### config.mk
export PLATFORM = ihp-sg13g2
export DESIGN_NAME = fifo_lane
export DESIGN_NICKNAME = d
export VERILOG_FILES = /design/src/rtl/fifo_lane.sv
export SDC_FILE = /design/constraint.sdc
export NUM_CORES = 1
export LEC_CHECK = 0
export ABC_AREA = 1
export BUFFER_PORTS_ARGS = -buffer_cell sg13g2_buf_2
export CORE_MARGIN = 20
export CORE_UTILIZATION = 64
export DETAILED_ROUTE_END_ITERATION = 8
export HOLD_SLACK_MARGIN = 0.08
export PLACE_DENSITY = 0.95
export RECOVER_POWER = 50
export SYNTH_ARGS = -nofsm -noshare
export SYNTH_HDL_FRONTEND = slang
export SYNTH_SLANG_ARGS = --single-unit
### constraint.sdc
create_clock -name clk -period 2.8 [get_ports clk]
set_input_delay 0.56 -clock clk [delete_from_list [all_inputs] [get_ports clk]]
set_output_delay 0.56 -clock clk [all_outputs]
set_load 0.01 [all_outputs]
### src/rtl/fifo_lane.sv
// Single-lane synchronous FIFO feeding one input of the L1 mux.
// Registered read port, occupancy-based status flags and a sticky overflow flag.
module fifo_lane #(
  parameter int DATA_W    = 8,
  parameter int DEPTH     = 8,
  parameter int AF_THRESH = 6,
  parameter int AE_THRESH = 2
) (
  input  logic              clk,
  input  logic              reset,
  input  logic [DATA_W-1:0] dataIn,
  input  logic              validIn,
  input  logic              pop,
  output logic [DATA_W-1:0] dataOut,
  output logic              validOut,
  output logic              full,
  output logic              empty,
  output logic              almost_full,
  output logic              almost_empty,
  output logic              error
);

  localparam int PTR_W = $clog2(DEPTH);
  localparam int CNT_W = PTR_W + 1;

  localparam logic [CNT_W-1:0] DEPTH_C = CNT_W'(DEPTH);
  localparam logic [CNT_W-1:0] AF_C    = CNT_W'(AF_THRESH);
  localparam logic [CNT_W-1:0] AE_C    = CNT_W'(AE_THRESH);

  logic [DATA_W-1:0] mem [DEPTH];
  logic [PTR_W-1:0]  wr_ptr;
  logic [PTR_W-1:0]  rd_ptr;
  logic [CNT_W-1:0]  count;

  logic push_ok;
  logic pop_ok;

  // Acceptance is judged on the flags of the current count, so a pop on a full
  // FIFO does not make room for a push on the same edge.
  assign push_ok = validIn && !full;
  assign pop_ok  = pop && !empty;

  assign full         = (count == DEPTH_C);
  assign empty        = (count == '0);
  assign almost_full  = (count >= AF_C);
  assign almost_empty = (count <= AE_C);

  // Storage kept free of reset so it maps onto block RAM.
  always_ff @(posedge clk) begin
    if (push_ok && reset) begin
      mem[wr_ptr] <= dataIn;
    end
  end

  always_ff @(posedge clk) begin
    if (!reset) begin
      wr_ptr   <= '0;
      rd_ptr   <= '0;
      count    <= '0;
      dataOut  <= '0;
      validOut <= 1'b0;
      error    <= 1'b0;
    end else begin
      if (push_ok) begin
        wr_ptr <= wr_ptr + PTR_W'(1);
      end

      if (pop_ok) begin
        rd_ptr   <= rd_ptr + PTR_W'(1);
        dataOut  <= mem[rd_ptr];
        validOut <= 1'b1;
      end else begin
        validOut <= 1'b0;
      end

      if (validIn && full) begin
        error <= 1'b1;
      end

      case ({push_ok, pop_ok})
        2'b10:   count <= count + CNT_W'(1);
        2'b01:   count <= count - CNT_W'(1);
        default: count <= count;
      endcase
    end
  end

endmodule

==> run metrics <==
status=finished with violations; failing checks=fanout limit; # setup viols final=0; Synth Warn #=1; Final ANT Viol Nets=0; synth top area cells=dfrbpq_1, o21ai_1, nand2_1; Skew-Pair Late Insertion Delay=between 300 and 400 ps; Max Clock Freq=~580 MHz; total power=3.68 mW; Fin. Hold Viols=0; clock tree from TritonCTS=built; cells along the critical path=nor2_1, nand2_1, nand2_1, nor3_1, nand2_1, buf_1, buf_1, o21ai_1; total negative slack=0 ps; Most common cell on crit path=nand2_1; Pleak=193 nW; Post-synth top cells=nand2_1, dfrbpq_1, o21ai_1, nand3_1, inv_1; Metal2 wire length=roughly 7 mm; Setup Skew=3.07 ps; GRT Util Overall=a little under a tenth; Netlist cell types=22; Die ar.=between 0.02 and 0.025 sq mm; I/O pin count=26; sequential area share after synthesis=57.6%; DR DRC count=0; Worst Tran Pin Value=~350 ps; critical path startpoint category=register; critical path fanouts, max=8; vias in the first global route=3421; CP max stage delay=between 300 and 400 ps; via count=3390; max-fanout violation count=1; die height=~150 microns; gpl congestion=a little under 0.5; # port buffers=25; WP data arrival=1920 ps; path type of the worst setup path=reg2reg; Metal4 Usage GRT=less than 1%; CP endpoint kind=register; routed wl Metal4=roughly 960 microns; fin nets=a little under 600; Post-Route WL=13.7 mm; First-pass DRT Iterations=4; global-route wire length before repair=approximately 22 mm; CTS root buffer=buf_4; DP HPWL=about 9.8 mm; Crit path max-delay family=simple AND/OR/NAND/NOR gates; Syn Inst Count=about 440; WP data required=~3000 ps; core area=0.0107 sq mm; H-Tree Depth=4; Post-DP Area=roughly 0.008 sq mm; WL Metal3=approximately 5.6 mm; ratio of cells with drive above 1 in the final layout=under 10%; Starting Density=66.6%; Hold Buf Count CTS=0; Metal2 Use GR=24.4%; top cell type by total area after synthesis=dfrbpq_1; Metal3 Use GR=13.2%; ys flop type=dfrbpq_1; DP Cell Count=560; FP Rows=27; Inserted Clock Buffers=17; worst reg2reg setup slack=1070 ps; TAP cells=0; DR WL/cell=between 20 and 25 microns; Non-Filler Instances=589; design area=approximately 0.0084 sq mm; largest net degree at the start of global routing=17; initial antenna violation count=0; CP Buf/Inv Count=2; post-CTS sizing=0; count leader, synth=nand2_1; Vias/cell=approximately 5.8; worst min-delay path class=reg2reg; Reg clk slew, reported paths=30 ps; PwrDens=about 440 mW/mm^2; # clock sinks=between 80 and 90; RSZ-0062 raised after global routing=false; top cell type's share of synthesized area=about 58%; flops & latches, synth=84; Tcrit/Tclk final=between 60 and 70%; hold slack=between 200 and 300 ps; post-route minimum period=1730 ps; Inserted Diodes=0; grt ovf=0; Slowest-stage cell, CP=nor3_1; syn avg cell area=16.3 sq um; count of pins over their slew limit=0; Max-cap violations=0; VDD IR max=7.49 mV; Layout fillers=~440; GR peak layer=Metal2; postcts setup bufs=0; Max Root-Sink Buffers=2; synthesized area=just over 0.007 sq mm; die width=between 100 and 150 microns; DRT iter0 DRCs=approximately 260; synthesis-to-finish area growth=17.5%; Slew headroom=a little under nine tenths
[placed cells by master, fill, tap and decap left out]
cell / n
a21oi_1: 28
a221oi_1: 2
a22oi_1: 7
buf_1: 41
buf_2: 15
buf_4: 1
buf_8: 16
dfrbpq_1: 84
inv_1: 42
inv_2: 1
nand2_1: 97
nand2_2: 2
nand2b_1: 28
nand3_1: 33
nor2_1: 18
nor2_2: 2
nor2b_1: 3
nor3_1: 5
o21ai_1: 76
tiehi: 84
xnor2_1: 3
xor2_1: 1
[worst reg2reg max path, stage delays in order, from the launching register on]
cell and delay [ps]:
dfrbpq_1 250, nor2_1 100, nand2_1 70, nand2_1 150, nor3_1 330, nand2_1 220, buf_1 180, buf_1 170
o21ai_1 130
[stage by stage]
stage / setup slack [ps] / util (%)
2_1_floorplan: 1510 / -
3_3_place_gp: 1200 / 74.7
3_5_place_dp: 1130 / 74.7
4_1_cts: 1320 / 78.9
5_1_grt: 914 / 78.3
6_report: 1070 / 78.3
[power breakdown]
part	switching (mW)	internal (mW)
sequential	0.127	2.06
combinational	0.455	0.287
clock	0.309	0.443
[flip-flops by register name, summed over array words and instances (netlist names)]
name      count
rd_ptr        3
validOut      1
mem          64
count         4
wr_ptr        3
dataOut       8
error         1
[final cells by class]
type,instances,area (sq um),area share [%]
clock buffer,17,392,4.67
clock inverter,12,65.3,0.778
inverter,31,171,2.03
multi-input combinational,305,2610,31.1
sequential,84,4120,49.0
tie,84,610,7.26
timing repair buffer,56,434,5.16
[final timing paths]
path / depth (start not counted) / start / to
min: 2 / error / error
min reg2reg: 2 / error / error
max reg2reg: 8 / count[0] / mem[0][0]
max: 8 / count[0] / mem[0][0]
[kinds of logic after synthesis]
group	count (synthesis)	share of synthesized area, %
AO/OA/AOI/OAI	113	14.7
XOR/XNOR	4	0.812
flip-flops	84	57.6
buffers and inverters	49	5.10
AND/OR/NAND/NOR	188	21.8
other	1	0.102
[metal layers]
metal | vias to the layer above | part of all wire, %
Metal5 | - | 0.31
Metal4 | 3 | 7.0
Metal3 | 149 | 41
Metal2 | 1508 | 52
Metal1 | 1730 | -
No activity file was read; power rests on OpenSTA's default activity.
